**src/rtl/fetch_unit_pkg.sv**
```systemverilog
// Shared definitions for the instruction-fetch stage: reset vector, FSM states
// and the IF/ID hand-off record.
package fetch_unit_pkg;

  localparam int unsigned INSTR_W          = 32;
  localparam logic [31:0] RESET_PC_DEFAULT = 32'hBFC0_0000;

  typedef enum logic [0:0] {
    S_REQ,
    S_WAIT
  } fetch_state_e;

  typedef struct packed {
    logic               valid;
    logic [31:0]        pc;
    logic [31:0]        pc_plus4;
    logic [INSTR_W-1:0] instr;
    logic               adel;
  } if_id_t;

  // Sequential PC increment; wraps modulo 2^32 without any flag.
  function automatic logic [31:0] pc_inc(input logic [31:0] pc);
    return pc + 32'd4;
  endfunction

endpackage

```
**src/rtl/fetch_out_buf.sv**
```systemverilog
// One-entry IF/ID output register with valid/ready consumption and flush.
// Flush clears valid and the address-error flag; the other fields hold.
module fetch_out_buf
  import fetch_unit_pkg::*;
(
  input  logic   clk,
  input  logic   resetn,
  input  logic   flush,
  input  logic   load,
  input  if_id_t load_entry,
  input  logic   ready,
  output if_id_t entry
);

  if_id_t entry_q, entry_d;

  always_comb begin
    entry_d = entry_q;
    if (flush) begin
      entry_d.valid = 1'b0;
      entry_d.adel  = 1'b0;
    end else if (load) begin
      entry_d = load_entry;
    end else if (entry_q.valid && ready) begin
      entry_d.valid = 1'b0;
    end
  end

  always_ff @(posedge clk) begin
    if (!resetn) begin
      entry_q <= '0;
    end else begin
      entry_q <= entry_d;
    end
  end

  assign entry = entry_q;

endmodule

```
**src/rtl/fetch_unit.sv**
```systemverilog
// Instruction-fetch stage: PC register, single-outstanding memory request FSM,
// redirect handling and the IF/ID output buffer.
module fetch_unit
  import fetch_unit_pkg::*;
#(
  parameter int unsigned       ADDR_W   = 32,
  parameter logic [ADDR_W-1:0] RESET_PC = RESET_PC_DEFAULT
) (
  input  logic              clk,
  input  logic              resetn,
  input  logic              redirect_valid,
  input  logic [ADDR_W-1:0] redirect_pc,
  output logic              imem_req,
  output logic [ADDR_W-1:0] imem_addr,
  input  logic              imem_gnt,
  input  logic              imem_rvalid,
  input  logic [31:0]       imem_rdata,
  output logic              if_valid,
  input  logic              if_ready,
  output logic [ADDR_W-1:0] if_pc,
  output logic [ADDR_W-1:0] if_pc_plus4,
  output logic [31:0]       if_instr,
  output logic              if_adel
);

  fetch_state_e      state_q, state_d;
  logic [ADDR_W-1:0] pc_q, pc_d;
  logic [ADDR_W-1:0] inflight_q, inflight_d;
  logic              drop_q, drop_d;

  logic   buf_free;
  logic   pc_aligned;
  logic   req;
  logic   buf_load;
  if_id_t load_entry;
  if_id_t out_entry;

  // State register
  always_ff @(posedge clk) begin
    if (!resetn) begin
      state_q    <= S_REQ;
      pc_q       <= RESET_PC;
      inflight_q <= '0;
      drop_q     <= 1'b0;
    end else begin
      state_q    <= state_d;
      pc_q       <= pc_d;
      inflight_q <= inflight_d;
      drop_q     <= drop_d;
    end
  end

  // Next-state logic; a redirect overrides everything else.
  always_comb begin
    state_d    = state_q;
    pc_d       = pc_q;
    inflight_d = inflight_q;
    drop_d     = drop_q;
    if (redirect_valid) begin
      pc_d = redirect_pc;
      if (state_q == S_WAIT) begin
        if (imem_rvalid) begin
          state_d = S_REQ;
          drop_d  = 1'b0;
        end else begin
          drop_d = 1'b1;
        end
      end
    end else begin
      unique case (state_q)
        S_REQ: begin
          if (req && imem_gnt) begin
            state_d    = S_WAIT;
            inflight_d = pc_q;
          end
        end
        S_WAIT: begin
          if (imem_rvalid) begin
            if (!drop_q) pc_d = pc_inc(pc_q);
            drop_d  = 1'b0;
            state_d = S_REQ;
          end
        end
        default: state_d = S_REQ;
      endcase
    end
  end

  // Outputs and buffer load selection
  always_comb begin
    buf_free   = !out_entry.valid || if_ready;
    pc_aligned = (pc_q[1:0] == 2'b00);
    req        = resetn && (state_q == S_REQ) && buf_free && pc_aligned && !redirect_valid;
    buf_load   = 1'b0;
    load_entry = '0;
    if (!redirect_valid) begin
      if (state_q == S_REQ && !pc_aligned && buf_free) begin
        // Misaligned fetch: no memory access, hand an AdEL entry to decode.
        buf_load            = 1'b1;
        load_entry.valid    = 1'b1;
        load_entry.pc       = pc_q;
        load_entry.pc_plus4 = pc_inc(pc_q);
        load_entry.instr    = '0;
        load_entry.adel     = 1'b1;
      end else if (state_q == S_WAIT && imem_rvalid && !drop_q) begin
        buf_load            = 1'b1;
        load_entry.valid    = 1'b1;
        load_entry.pc       = inflight_q;
        load_entry.pc_plus4 = pc_inc(inflight_q);
        load_entry.instr    = imem_rdata;
        load_entry.adel     = 1'b0;
      end
    end
  end

  fetch_out_buf u_out_buf (
    .clk        (clk),
    .resetn     (resetn),
    .flush      (redirect_valid),
    .load       (buf_load),
    .load_entry (load_entry),
    .ready      (if_ready),
    .entry      (out_entry)
  );

  assign imem_req    = req;
  assign imem_addr   = pc_q;
  assign if_valid    = out_entry.valid;
  assign if_pc       = out_entry.pc;
  assign if_pc_plus4 = out_entry.pc_plus4;
  assign if_instr    = out_entry.instr;
  assign if_adel     = out_entry.adel;

endmodule

```
**config.mk**
```make
export PLATFORM = ihp-sg13g2
export DESIGN_NAME = fetch_unit
export DESIGN_NICKNAME = d
export VERILOG_FILES = /design/src/rtl/fetch_unit_pkg.sv /design/src/rtl/fetch_out_buf.sv /design/src/rtl/fetch_unit.sv
export SDC_FILE = /design/constraint.sdc
export NUM_CORES = 1
export LEC_CHECK = 0
export BUFFER_PORTS_ARGS = -buffer_cell sg13g2_buf_2
export CAP_MARGIN = 5
export CORE_MARGIN = 22
export CORE_UTILIZATION = 35
export DETAILED_ROUTE_END_ITERATION = 8
export SYNTH_ARGS = -nofsm -noshare
export SYNTH_HDL_FRONTEND = slang
export SYNTH_SLANG_ARGS = --single-unit
export TNS_END_PERCENT = 100
```
**constraint.sdc**
```tcl
create_clock -name clk -period 1.83 [get_ports clk]
set_clock_uncertainty 0.1 [all_clocks]
set_input_delay 0.2745 -clock clk [delete_from_list [all_inputs] [get_ports clk]]
set_output_delay 0.2745 -clock clk [all_outputs]
set_load 0.01 [all_outputs]
```
# After elaboration in Yosys (flattened, before gate mapping)
# Cells that the tools add are included.
# W data, S select, Z words.
dict set report totals {
  elab_cells 59
  ff_bits 164
  output_inout_bits 131
  in_bits 70
}
dict set report op_classes {
  mux 20
  reduce_logical 24
  eq_ne 1
  add_sub_neg 2
  bitwise 3
}
# operator count
set ops {}
lappend ops {{$mux W98} 2}
lappend ops {{$mux W32} 4}
lappend ops {{$add A32 B3 Y32 const B} 2}
lappend ops {{$mux W1} 13}
lappend ops {{$logic_and A1 B1 Y1} 10}
lappend ops {{$reduce_and A3 Y1} 2}
lappend ops {{$reduce_bool A2 Y1} 3}
lappend ops {{$logic_not A1 Y1} 4}
lappend ops {{$reduce_and A2 Y1} 2}
lappend ops {{$not A1 Y1} 3}
lappend ops {{$logic_not A2 Y1} 1}
lappend ops {{$ne A2 B2 Y1 const B} 1}
lappend ops {{$pmux W1 S2} 1}
lappend ops {{$reduce_or A2 Y1} 1}
lappend ops {{$logic_or A1 B1 Y1} 1}

# Logic depth before layout (Yosys ltp)
# Gate-level depths: netlist (run 1).
dict set report depth {
  ltp_word 9
  mapped_depth 11
  mapped_depth_nobuf 6
}

# By module
# Synthesis (run 1) repeated with hierarchy kept, for this count alone.
dict set report hier_totals {
  hier_cells 1072
  area_unflattened_um2 18104.4
}
# module cells_each area_per_inst_um2 n_inst seq_area_each_um2
set modules_own_cells {}
lappend modules_own_cells {fetch_unit 750 10141.0 1 3233.3}
lappend modules_own_cells {fetch_out_buf 322 7963.4 1 4800.9}

# Worst setup path before layout (run 1)
# OpenSTA, ideal clock, no wires.
dict set report synth_path {
  kind {register -> register}
  from {register pc_q[12], in the netlist imem_addr[12]}
  to {register pc_q[31], in the netlist imem_addr[31]}
  synth_period_minus_slack_ns 1.506
  path_stages_with_launch 9
  setup_time_ns 0.121
  slack_ns 0.324
  n_path_buf 2
  t_arrival_ns 1.285
  required_time_ns 1.609
  path_cell_list {dfrbpq_1 > buf_2 > nand3_1 > buf_2 > nor4_2 > nand4_1 > nor2_1 > mux2_1 > nor2_1}
}
dict set report synth_between {
  elab_chain_cells 5
}
# element line_no
set synth_rtl {}
lappend synth_rtl {{start, declared} fetch_unit.sv:27} ;# logic [ADDR_W-1:0] pc_q, pc_d;
lappend synth_rtl {{start signal, assigned} fetch_unit.sv:47} ;# pc_q <= pc_d;
lappend synth_rtl {{$add A32 B3 Y32} fetch_unit_pkg.sv:23} ;# return pc + 32'd4;
lappend synth_rtl {{$mux W32} fetch_unit.sv:79} ;# if (!drop_q) pc_d = pc_inc(pc_q);
lappend synth_rtl {{$mux W32} fetch_unit.sv:78} ;# if (imem_rvalid) begin
lappend synth_rtl {{$mux W32} fetch_unit.sv:70} ;# unique case (state_q)
lappend synth_rtl {{$mux W32} fetch_unit.sv:59} ;# if (redirect_valid) begin
# Every way passes these cells. The select of a mux whose other input is x is not followed.
# A chain may end at the register's enable or synchronous reset.

# Worst setup path in the final report (run 1)
dict set report layout_path {
  from {register pc_q[12], in the netlist imem_addr[12]}
  to {register pc_q[25], in the netlist imem_addr[25]}
}
# Same word-level chain as after synthesis.

==> results.env, run 1 <==
DRT_PRE_ANTENNA_ITERS=5
FF2FF_SETUP_SLACK_NS=0.17
METAL3_WIRELENGTH_MM=19.3
TIMING.CRITICAL_PATH.SLOWEST_CELL_DELAY_NS=0.31
COMB_POWER_SHARE=0.072
SYN_INST=960
TIMING.MAX_SLEW.REL_SLACK=0.831
YOSYS.AREA.TOP_TYPE='dfrbpq_1'
CRIT_TOP_CELL='buf_1'
SETUP-TNS-FINAL_NS=0
NUMPLACEDINSTANCES=1364
DIEWIDTH_UM=257
PATH_BUF_INV=2
DRT.ANTENNA.VIOLATING_NETS=0
SWITCHING_FRACTION_OF_TOTAL_POWER=0.175
WORST_PIN_SLEW_NS=0.423
CRITICAL_PATH_TOP_DELAY_CELL='nand4_1'
CORE_REGION_AREA_MM2=0.0451
TIMING.MAX_CAP.VIOLATIONS=0
CLK_ROOT_BUFFER_CELL='buf_8'
CTS.REPORTEDPATHS.CLKPINSLEW_NS=0.03
AREAGROWTHSYNTHTOFINISH_PCT=33.7
WORSTHOLDSTART='resetn'
DRT-METAL2-WL_MM=21.7
FIRST_PASS_GRT_WIRE_LENGTH_MM=62.7
MAXIMUM_CLOCK_FREQUENCY_GHz=0.601
TIMING.FINAL.SETUP_VIOLATIONS=0
SYNTH_COMMONEST_CELLS='dfrbpq_1, nand2_1, a22oi_1, nor2_1, a21oi_1'
HP-CLASS='primary input to register'
FP.DIEH_UM=257
RUN_STATUS='complete, but fails checks'
NUMBER_OF_CLOCK_SINKS=162
GLOBALROUTETOTALUTIL=0.0834
MIN_DELAY_PATH_DEPTH=2
CRITPATHMAXFANOUT=8
SYNTH_TOP_AREA_FRAC=0.498
UNREPAIRED_SETUP_ENDPOINTS_AFTER_GLOBAL_ROUTING='no'
PWR-SHARE-SEQ=0.527
METAL4_LENGTH_MM=1.22
SYNTH_TOP_CELLS_BY_AREA='dfrbpq_1, a22oi_1, a21oi_1'
CRIT_TYPE='register to register'
FINISH.CELL_COUNT_WITHOUT_FILLERS=1456
SYNTH_SEQ_AREA_SHARE=0.498
WL_PER_CELL_UM=29.0
VIOLATIONS='max-fanout violations'
IO_PINS=201
CPLARGESTDELAYFAMILY='simple AND/OR/NAND/NOR gates'
VDD.IR_DROP.WORST_mV=7.66
FINAL_HOLD_VIOLATION_COUNT=0
CTS_TREE='done'
GLOBALROUTEOVERFLOWTOTAL=0
GPL.FINAL_WEIGHTED_CONGESTION=0.569
DRC=0
LAYOUT_WORST_PATH_CYCLE_SHARE=0.909
DOMINANTREGCELLSYNTH='dfrbpq_1'
SYNTH.AVG_CELL_AREA_UM2=16.6
VIAS_PER_CELL=5.67
FINAL_PERIOD_MINUS_WORST_SETUP_SLACK_NS=1.66
CTS-HTREE-LEVELS=5
LEAKAGE_uW=1.60
CLOCKPOWERSHARE=0.401
TRITONCTS.NUM_BUFFERS=49
CLOCK_TREE_BUFFER_DEPTH=3
CP-END-KIND='register'
P_SW_uW=1660
FANOUT_VIOLATIONS=1
ANTENNA-DIODE-COUNT=0
SYNTHDISTINCTLIBCELLS=34
POSTSYNTHREGISTERBITS=162
WORST_EP_ARRIVAL_TIME_NS=1.80
TAP-CELL-COUNT=0
DRT-INITIAL-DRC-COUNT=392
R2R_END='imem_addr[25]$_SDFFE_PN1P_'
GRT_ANTENNA_BEFORE_REPAIR=0
POST_ROUTE_CELLS_DRIVE_ABOVE_1_SHARE=0.190
DETAIL_ROUTE.WIRELENGTH_MM=42.2
FLOORPLAN.DIE_AREA_MM2=0.0663
POST_CTS_RESIZED=0
PORT-BUFFER-COUNT=200
ROUTED-VIA-COUNT=8252
POWER-PER-CELL-AREA_mW_PER_MM2=445
HPWLAFTERDP_MM=33.7
LIBRARY_CELL_WITH_THE_HIGHEST_INSTANCE_COUNT_AFTER_SYNTHESIS='dfrbpq_1'
TIMING.HOLD.WORST_ENDPOINT='inflight_q[1]$_SDFFE_PN0P_'
CP_DATA_REQUIRED_TIME_NS=1.97
NUMBER_OF_PINS_EXCEEDING_THEIR_MAX_SLEW_LIMIT_IN_THE_FINAL_REPORT=0
WORSTREGTOREGCELLS=8
START_KIND='register'
YS.WARNINGS.COUNT=1
GRT_MAX_DEGREE=17
FINALNETCOUNT=1526
START_UTIL=0.353
NUMBER_OF_GLOBAL_ROUTE_VIAS_BEFORE_REPAIR=8518
TIMING.RR.START='imem_addr[12]$_SDFFE_PN0P_'
WORSTPATHCELLLIST='nand3_1 -> buf_1 -> buf_1 -> nor2_2 -> nand4_1 -> nor3_2 -> xnor2_1 -> a22oi_1'
CORE.ROWCOUNT=56
SYNTH.CELL_AREA_MM2=0.0159
INSERTION_DELAY_NS=0.37
INTERNAL_POWER_uW=7820
## layout make-up
class / instances / area (um2)
Timing Repair Buffer: 396 / 3710
Inverter: 15 / 81.6
Clock buffer: 49 / 1500
Sequential cell: 162 / 7940
Multi-Input combinational cell: 670 / 6900
Tie cell: 162 / 1180
Clock inverter: 2 / 10.9
Fill cell: 2689 / 23800
## metrics by stage
| step | worst slack (ns) | hold WS, ns | instance area [um2] | total power [uW] | util |
|---|---|---|---|---|---|
| final | 0.167 | 0.0298 | 21300 | 9490 | 0.472 |
| after CTS | 0.181 | 0.000387 | 21300 | 9520 | 0.472 |
| after global routing | 0.0446 | 0.000393 | 21300 | 9770 | 0.472 |
| after detailed placement | 0.145 | 0.178 | 19100 | 5670 | 0.424 |
| after global placement | 0.185 | 0.176 | 19100 | 5660 | 0.424 |
| after floorplan | 0.324 | 0.159 | 17100 | 5380 | - |
## what timing repair did
action	4_1_cts	5_1_grt
hold buffers	40	1
hold endpoints to repair	40	1
setup buffers	0	0
## worst reg2reg max path, stage delays in order, from the launching register on
cell,delay [ns]
dfrbpq_1,0.19
nand3_1,0.19
buf_1,0.13
buf_1,0.11
nor2_2,0.18
nand4_1,0.31
nor3_2,0.13
xnor2_1,0.12
a22oi_1,0.07
## power by group through the flow
stage          clock (uW)  sequential (uW)  combinational [uW]
2_1_floorplan           0             5030                 353
3_3_place_gp            0             5030                 624
3_5_place_dp            0             5040                 630
4_1_cts              3840             5000                 684
5_1_grt              4010             5010                 760
6_report             3800             5000                 686
## flip-flops by register name, summed over array words and instances (netlist names)
register,cells
imem_addr,32
drop_q,1
u_out_buf.entry,96
inflight_q,32
state_q,1
## worst max-delay path by stage
stage,start,end,slack (ns),cells after the start
CTS,imem_addr[12]$_SDFFE_PN0P_,imem_addr[25]$_SDFFE_PN1P_,0.18,8
floorplan,imem_addr[12]$_SDFFE_PN0P_,imem_addr[31]$_SDFFE_PN1P_,0.32,8
detailed placement,imem_rvalid,u_out_buf.entry[65]$_SDFFE_PN0P_,0.14,8
global route,imem_addr[12]$_SDFFE_PN0P_,u_out_buf.entry[54]$_SDFFE_PN0P_,0.04,8
global placement,if_ready,inflight_q[9]$_SDFFE_PN0P_,0.18,11
finish,imem_addr[12]$_SDFFE_PN0P_,imem_addr[25]$_SDFFE_PN1P_,0.17,8
## kinds of logic after synthesis
kind of cell / after synthesis / synth area share
simple gates: 353 / 0.196
other cells: 1 / 0.000455
mux: 28 / 0.0319
compound gates: 210 / 0.133
buf+inv: 127 / 0.0688
xor+xnor: 79 / 0.0720
flops: 162 / 0.498
## cell usage in the layout, fill, tap and decap left out
cell type | netlist | final
buf_2 | 19 | 214
dfrbpq_1 | 162 | 162
tiehi | 1 | 162
buf_1 | 80 | 136
nand2_1 | 92 | 92
nor2_1 | 83 | 83
a22oi_1 | 83 | 83
a21oi_1 | 82 | 82
xnor2_1 | 48 | 48
dlygate4sd3_1 | 0 | 41
nand3_1 | 38 | 38
and2_1 | 37 | 37
buf_8 | 8 | 37
o21ai_1 | 32 | 32
xor2_1 | 31 | 31
mux2_1 | 28 | 28
nand4_1 | 23 | 23
nor3_1 | 19 | 19
inv_1 | 15 | 17
buf_16 | 0 | 16
and3_1 | 14 | 14
nand2b_1 | 13 | 13
nor4_1 | 9 | 9
a221oi_1 | 8 | 8
nor4_2 | 5 | 5
and4_1 | 5 | 5
a21o_1 | 5 | 5
or2_1 | 3 | 3
nor2b_1 | 2 | 2
nand3b_1 | 2 | 2
or3_1 | 2 | 2
or4_1 | 2 | 2
nor3_2 | 2 | 2
nand2_2 | 1 | 1
nor2_2 | 1 | 1
buf_4 | 5 | 1
## layer usage
metal   vias to the layer above  GRT usage  part of all wire
Metal5                        -          0                 0
Metal4                        0   0.000928             0.029
Metal3                      195      0.134              0.46
Metal2                     3763      0.206              0.51
Metal1                     4294          -                 -
No activity file was read; power rests on OpenSTA's default activity.
==> run 2, diff against run 1 <==
- CORE_MARGIN: 22 -> unset
==> results.env, run 2 (synthesis results as in run 1) <==
RUN_STATUS='complete, but fails checks'
VIOLATIONS='max-fanout violations'
START_UTIL=0.353  # unchanged
TIMING.CRITICAL_PATH.SLOWEST_CELL_DELAY_NS=0.30  # about the same
DIEWIDTH_UM=248  # -3.5%
LEAKAGE_uW=1.61  # +0.14%
POWER-PER-CELL-AREA_mW_PER_MM2=446  # +0.12%
DETAIL_ROUTE.WIRELENGTH_MM=41.2  # -2.5%
POST_ROUTE_CELLS_DRIVE_ABOVE_1_SHARE=0.189  # -0.00124
P_SW_uW=1670  # +0.66%
ANTENNA-DIODE-COUNT=0  # unchanged
CP-END-KIND='register'
COMB_POWER_SHARE=0.072  # about the same
FIN_UTIL=0.472  # about the same
FINAL_HOLD_VIOLATION_COUNT=0  # unchanged
GLOBALROUTEOVERFLOWTOTAL=0  # unchanged
CP-ENDPOINT='u_out_buf.entry[62]$_SDFFE_PN0P_'
CTS_TREE='done'
PWR-SHARE-SEQ=0.526  # about the same
FLOORPLAN.DIE_AREA_MM2=0.0617  # -6.9%
MIN_DELAY_PATH_DEPTH=3  # +1
CORE.ROWCOUNT=56  # unchanged
WORST_EP_ARRIVAL_TIME_NS=1.83  # +0.03 ns
TIMING.RR.START='inflight_q[3]$_SDFFE_PN0P_'
LAYOUT_WORST_PATH_CYCLE_SHARE=0.920  # +0.0115
LARGEST_REGISTER_FF_COUNT=96  # unchanged
START_KIND='register'
PATH_BUF_INV=1  # -1
TIMING.CRITICAL_PATH.DEPTH=7  # -1
CTS.REPORTEDPATHS.CLKPINSLEW_NS=0.03  # about the same
TRITONCTS.NUM_BUFFERS=49  # unchanged
NUMBER_OF_PINS_EXCEEDING_THEIR_MAX_SLEW_LIMIT_IN_THE_FINAL_REPORT=0  # unchanged
FINAL_PERIOD_MINUS_WORST_SETUP_SLACK_NS=1.68  # +0.0211 ns
TIMING.MAX_CAP.VIOLATIONS=0  # unchanged
NUMBER_OF_CLOCK_SINKS=162  # unchanged
CRITICAL_PATH_TOP_DELAY_CELL='nor4_2'
METAL4_LENGTH_UM=870  # -29%
HP-CLASS='primary input to register'
AREAGROWTHSYNTHTOFINISH_PCT=33.7  # about the same
GLOBALROUTETOTALUTIL=0.0874  # +0.00392
WL_PER_CELL_UM=28.3  # -2.4%
PORT-BUFFER-COUNT=200  # unchanged
WORSTREGTOREGCELLS=7  # -1
FIRST_PASS_GRT_WIRE_LENGTH_MM=62.0  # -1.1%
TIMING.FINAL.SETUP_VIOLATIONS=0  # unchanged
TIMING.MAX_SLEW.REL_SLACK=0.842  # +0.0111
SETUP-TNS-FINAL_NS=0  # unchanged
TAP-CELL-COUNT=0  # unchanged
GRT_MAX_DEGREE=17  # unchanged
INSERTION_DELAY_NS=0.37  # about the same
VIAS_PER_CELL=5.68  # +0.24%
SWITCHING_FRACTION_OF_TOTAL_POWER=0.176  # +0.00103
FF2FF_SETUP_SLACK_NS=0.15  # -0.02 ns
NUMBER_OF_GLOBAL_ROUTE_VIAS_BEFORE_REPAIR=8506  # -0.14%
CLOCK_TREE_BUFFER_DEPTH=3  # unchanged
DRT.ANTENNA.VIOLATING_NETS=0  # unchanged
NUMPLACEDINSTANCES=1362  # -0.15%
CTS-HTREE-LEVELS=5  # unchanged
INTERNAL_POWER_uW=7820  # about the same
DRT_PRE_ANTENNA_ITERS=4  # -1
LAYOUT_COMMONEST_CELL='buf_2'
SETUP.WORST_PATH.START='inflight_q[3]$_SDFFE_PN0P_'
CPLARGESTDELAYFAMILY='simple AND/OR/NAND/NOR gates'
CP_DATA_REQUIRED_TIME_NS=1.98  # about the same
ROUTED-VIA-COUNT=8266  # +0.17%
FP.DIEH_UM=248  # -3.5%
IO_PINS=201  # unchanged
R2R_END='u_out_buf.entry[62]$_SDFFE_PN0P_'
GRT_ANTENNA_BEFORE_REPAIR=0  # unchanged
LAYOUT_COMMON_CELLS='buf_2, dfrbpq_1, tiehi, buf_1, nand2_1'
CRITPATHMAXFANOUT=6  # -2
DRT-METAL2-WL_MM=21.4  # -1.5%
FANOUT_VIOLATIONS=1  # unchanged
CLOCKPOWERSHARE=0.402  # about the same
GPL.FINAL_WEIGHTED_CONGESTION=0.540  # -5.0%
HPWLAFTERDP_MM=32.4  # -3.8%
WORSTPATHCELLLIST='nand4_1 -> or3_1 -> nor4_2 -> buf_1 -> nand3_1 -> a21o_1 -> a21oi_1'
FINISH.CELL_COUNT_WITHOUT_FILLERS=1455  # -0.069%
FINALNETCOUNT=1525  # -0.066%
CLK_ROOT_BUFFER_CELL='buf_8'
MAXIMUM_CLOCK_FREQUENCY_GHz=0.594  # -1.3%
CORE_REGION_AREA_MM2=0.0451  # unchanged
DRC=0  # unchanged
UNREPAIRED_SETUP_ENDPOINTS_AFTER_GLOBAL_ROUTING='no'
VDD.IR_DROP.WORST_mV=12.7  # +65%
CRIT_TYPE='register to register'
DRT-INITIAL-DRC-COUNT=386  # -1.5%
WORST_PIN_SLEW_NS=0.395  # -0.0280 ns
METAL3_WIRELENGTH_MM=18.9  # -1.9%
run 2: changes by cell type in the layout (fill, tap and decap cells not counted), sizes merged:
cell,before,now
buf,404,403
run 2: per-layer routing:
metal	vias to the layer above	GRT usage	share of wire
Metal1	4290	-	-
Metal2	3828	0.212	0.52
Metal3	148	0.144	0.46
Metal4	0	0.000423	0.021
Metal5	-	0	0
run 2: power groups by stage:
| stage | Clock (uW) | Sequential (uW) | Combinational, uW |
|---|---|---|---|
| after detailed placement | 0 | 5040 | 621 |
| after CTS | 3850 | 5000 | 677 |
| final | 3820 | 5000 | 681 |
| after floorplan | 0 | 5030 | 353 |
| after global placement | 0 | 5030 | 617 |
| after global routing | 4010 | 5010 | 750 |
run 2: timing repair:
action                                  in CTS  in global routing
hold buffers                                40                  1
resized for setup                            0                  1
endpoints found under the hold margin       40                  1
setup buffers                                0                  1
endpoints found under the setup margin       0                  4
run 2: worst min path at each step:
stage                                    start                         end  slack [ns]
floorplan           inflight_q[0]$_SDFFE_PN0P_  inflight_q[0]$_SDFFE_PN0P_        0.16
global placement    inflight_q[0]$_SDFFE_PN0P_  inflight_q[0]$_SDFFE_PN0P_        0.17
detailed placement  inflight_q[1]$_SDFFE_PN0P_  inflight_q[1]$_SDFFE_PN0P_        0.17
CTS                            redirect_pc[30]  imem_addr[30]$_SDFFE_PN0P_      0.0003
global route                   redirect_pc[12]  imem_addr[12]$_SDFFE_PN0P_        0.01
finish                         redirect_pc[12]  imem_addr[12]$_SDFFE_PN0P_        0.02
run 2: per-stage QoR:
| stage | instance area, um2 | worst slack (ns) | hold WS [ns] | power [uW] |
|---|---|---|---|---|
| floorplan | 17100 | 0.324 | 0.159 | 5380 |
| global placement | 19100 | 0.0997 | 0.174 | 5650 |
| detailed placement | 19100 | 0.0974 | 0.171 | 5660 |
| CTS | 21300 | 0.152 | 0.000332 | 9520 |
| global route | 21300 | 0.0111 | 0.0101 | 9770 |
| finish | 21300 | 0.146 | 0.0250 | 9490 |
run 2: cell type report:
class	count	area, um2
clock buffers	49	1500
clock inverters	2	10.9
multi-input cells	670	6910
fillers	2707	23800
inverters	15	81.6
tie cells	162	1180
flip-flops and latches	162	7940
repair buffers	395	3690
run 2: worst min-delay path: cells and delay by family:
kind / cells / cell delay [ns]
AOI/OAI and AO/OA: 2 / 0.10
buffers and inverters: 1 / 0.05
==> run 3, diff against run 2 <==
- CORE_UTILIZATION: 35 -> 55
- PLACE_DENSITY: unset -> 0.81
==> results.env, run 3 (synthesis results as in run 1) <==
RUN_STATUS='complete, but fails checks'
VIOLATIONS='max-fanout violations'
START_UTIL=0.564  # +0.211
TIMING.HOLD.WORST_ENDPOINT='imem_addr[2]$_SDFFE_PN0P_'
CRIT_TYPE='primary input to output port'
CP-END-KIND='output port'
GRT_ANTENNA_BEFORE_REPAIR=0  # unchanged
PORT-BUFFER-COUNT=200  # unchanged
MIN_DELAY_PATH_DEPTH=3  # unchanged
DRC=0  # unchanged
CP_DATA_REQUIRED_TIME_NS=1.46  # -0.52 ns
NUMBER_OF_PINS_EXCEEDING_THEIR_MAX_SLEW_LIMIT_IN_THE_FINAL_REPORT=0  # unchanged
POST_ROUTE_CELLS_DRIVE_ABOVE_1_SHARE=0.189  # about the same
FF2FF_SETUP_SLACK_NS=0.14  # about the same
FLOORPLAN.DIE_AREA_MM2=0.0421  # -32%
NUMBER_OF_GLOBAL_ROUTE_VIAS_BEFORE_REPAIR=8775  # +3.2%
FINAL_PERIOD_MINUS_WORST_SETUP_SLACK_NS=1.75  # +0.0687 ns
WORSTHOLDSTART='redirect_pc[2]'
GLOBALROUTEOVERFLOWTOTAL=0  # unchanged
DRT-INITIAL-DRC-COUNT=640  # +66%
FINALNETCOUNT=1514  # -0.72%
POWER-PER-CELL-AREA_mW_PER_MM2=446  # +0.21%
ROUTED-VIA-COUNT=8546  # +3.4%
INTERNAL_POWER_uW=7810  # about the same
CTS.REPORTEDPATHS.CLKPINSLEW_NS=0.03  # about the same
WORST_EP_ARRIVAL_TIME_NS=1.38  # -0.45 ns
CLOCK_TREE_BUFFER_DEPTH=3  # unchanged
AREAGROWTHSYNTHTOFINISH_PCT=32.8
CTS-HTREE-LEVELS=5  # unchanged
COMB_POWER_SHARE=0.071  # about the same
PLACEMENT.CELL_AREA_MM2=0.0190  # -0.22%
VIAS_PER_CELL=5.92  # +4.2%
CLOCKPOWERSHARE=0.400  # -0.002
DIEWIDTH_UM=205  # -17%
MAXIMUM_CLOCK_FREQUENCY_GHz=0.571  # -3.9%
PWR-SHARE-SEQ=0.529  # +0.003
METAL4_LENGTH_MM=2.20  # +150%
FANOUT_VIOLATIONS=1  # unchanged
FIN_AREA_MM2=0.0212  # -0.66%
METAL3_WIRELENGTH_MM=17.5  # -7.2%
GPL.FINAL_WEIGHTED_CONGESTION=0.540  # about the same
FILLERS=1206  # -55%
POWER.TOTAL_uW=9450  # -0.45%
LAYOUT_COMMONEST_CELL='buf_2'
INSERTION_DELAY_NS=0.37  # about the same
TIMING.RR.START='imem_addr[7]$_SDFFE_PN0P_'
NUMPLACEDINSTANCES=1356  # -0.44%
CTS_TREE='done'
ANTENNA-DIODE-COUNT=0  # unchanged
DRT_PRE_ANTENNA_ITERS=5  # +1
WORST_PIN_SLEW_NS=0.453  # +0.0577 ns
DRT-METAL2-WL_MM=20.9  # -2.2%
FIRST_PASS_GRT_WIRE_LENGTH_MM=62.6  # +0.93%
HP-CLASS='primary input to register'
DETAIL_ROUTE.WIRELENGTH_MM=40.7  # -1.2%
DRT.ANTENNA.VIOLATING_NETS=0  # unchanged
CLK_ROOT_BUFFER_CELL='buf_8'
R2R_END='imem_addr[25]$_SDFFE_PN1P_'
TIMING.MAX_CAP.VIOLATIONS=0  # unchanged
WL_PER_CELL_UM=28.2  # -0.43%
SWITCHING_FRACTION_OF_TOTAL_POWER=0.174  # -0.00277
FINISH.CELL_COUNT_WITHOUT_FILLERS=1444  # -0.76%
UNREPAIRED_SETUP_ENDPOINTS_AFTER_GLOBAL_ROUTING='no'
TIMING.FINAL.SETUP_VIOLATIONS=0  # unchanged
TIMING.MAX_SLEW.REL_SLACK=0.819  # -0.0230
NUMBER_OF_CLOCK_SINKS=162  # unchanged
WORSTREGTOREGCELLS=6  # -1
LAYOUT_COMMON_CELLS='buf_2, dfrbpq_1, tiehi, buf_1, nand2_1'
P_SW_uW=1640  # -2.0%
HPWLAFTERDP_MM=30.6  # -5.6%
LARGEST_REGISTER_FF_COUNT=96  # unchanged
TAP-CELL-COUNT=0  # unchanged
FINAL_HOLD_VIOLATION_COUNT=0  # unchanged
GLOBALROUTETOTALUTIL=0.129  # +0.0421
TRITONCTS.NUM_BUFFERS=49  # unchanged
SETUP-TNS-FINAL_NS=0  # unchanged
POSTCTSSETUPBUFFERS=0  # unchanged
LAYOUT_WORST_PATH_CYCLE_SHARE=0.958  # +0.0376
CORE.ROWCOUNT=44  # -21%
GRT_MAX_DEGREE=17  # unchanged
VDD.IR_DROP.WORST_mV=8.90  # -30%
CRITPATHMAXFANOUT=7  # +1
CORE_REGION_AREA_MM2=0.0283  # -37%
START_KIND='primary input'
LEAKAGE_uW=0.599  # -63%
FP.DIEH_UM=205  # -17%
IO_PINS=201  # unchanged
## run 3: cell types whose count changed in the layout (fill, tap and decap cells not counted)
| cell | previous run | this run |
|---|---|---|
| buf_1 | 138 | 132 |
| nor4_1 | 8 | 9 |
| buf_4 | 2 | 0 |
| dlygate4sd3_1 | 41 | 37 |
| buf_2 | 211 | 212 |
| nor4_2 | 6 | 5 |
## run 3: per-layer routing
metal | GRT usage | part of all wire
Metal4 | 0.00759 | 0.054
Metal5 | 0 | 0.00034
Metal2 | 0.330 | 0.51
Metal3 | 0.196 | 0.43
## run 3: how the worst max path moves through the flow
stage,start,end,slack [ns],depth (start not counted)
floorplan,imem_addr[12]$_SDFFE_PN0P_,imem_addr[31]$_SDFFE_PN1P_,0.32,8
CTS,resetn,imem_req,0.04,7
global placement,redirect_valid,u_out_buf.entry[48]$_SDFFE_PN0P_,0.22,8
finish,resetn,imem_req,0.08,7
global route,resetn,imem_req,0.02,7
detailed placement,redirect_valid,inflight_q[13]$_SDFFE_PN0P_,0.13,8
## run 3: power by group through the flow
stage          sequential (uW)  combinational (uW)  clock, uW
6_report                  5000                 675       3780
2_1_floorplan             5030                 353          0
5_1_grt                   5010                 739       3960
3_5_place_dp              5040                 605          0
3_3_place_gp              5030                 595          0
4_1_cts                   5000                 656       3790
## run 3: layout make-up
type                       instances  area [um2]  share of cell area
inverter                          15        81.6             0.00386
clock buffer                      49        1500              0.0711
multi-input combinational        670        6900               0.326
timing repair buffer             384        3560               0.168
sequential                       162        7940               0.375
tie                              162        1180              0.0556
clock inverter                     2        10.9            0.000514
## run 3: worst max-delay path, stage by stage
cell	delay, ns
dlygate4sd3_1	0.36
buf_2	0.13
inv_1	0.09
nor2_1	0.12
buf_2	0.17
and3_1	0.15
buf_2	0.09
## run 3: metrics by stage
step	setup WS (ns)	util	hold slack, ns
6_report	0.0773	0.749	0.0235
5_1_grt	0.0158	0.749	0.0121
4_1_cts	0.0405	0.748	0.00128
3_5_place_dp	0.126	0.674	0.177
3_3_place_gp	0.220	0.674	0.173
2_1_floorplan	0.324	-	0.159
## run 3: timing repair
item | in CTS | in global routing
gates resized for setup | 0 | 1
setup endpoints to repair | 0 | 1
hold buffers | 35 | 2
hold endpoints to repair | 35 | 2
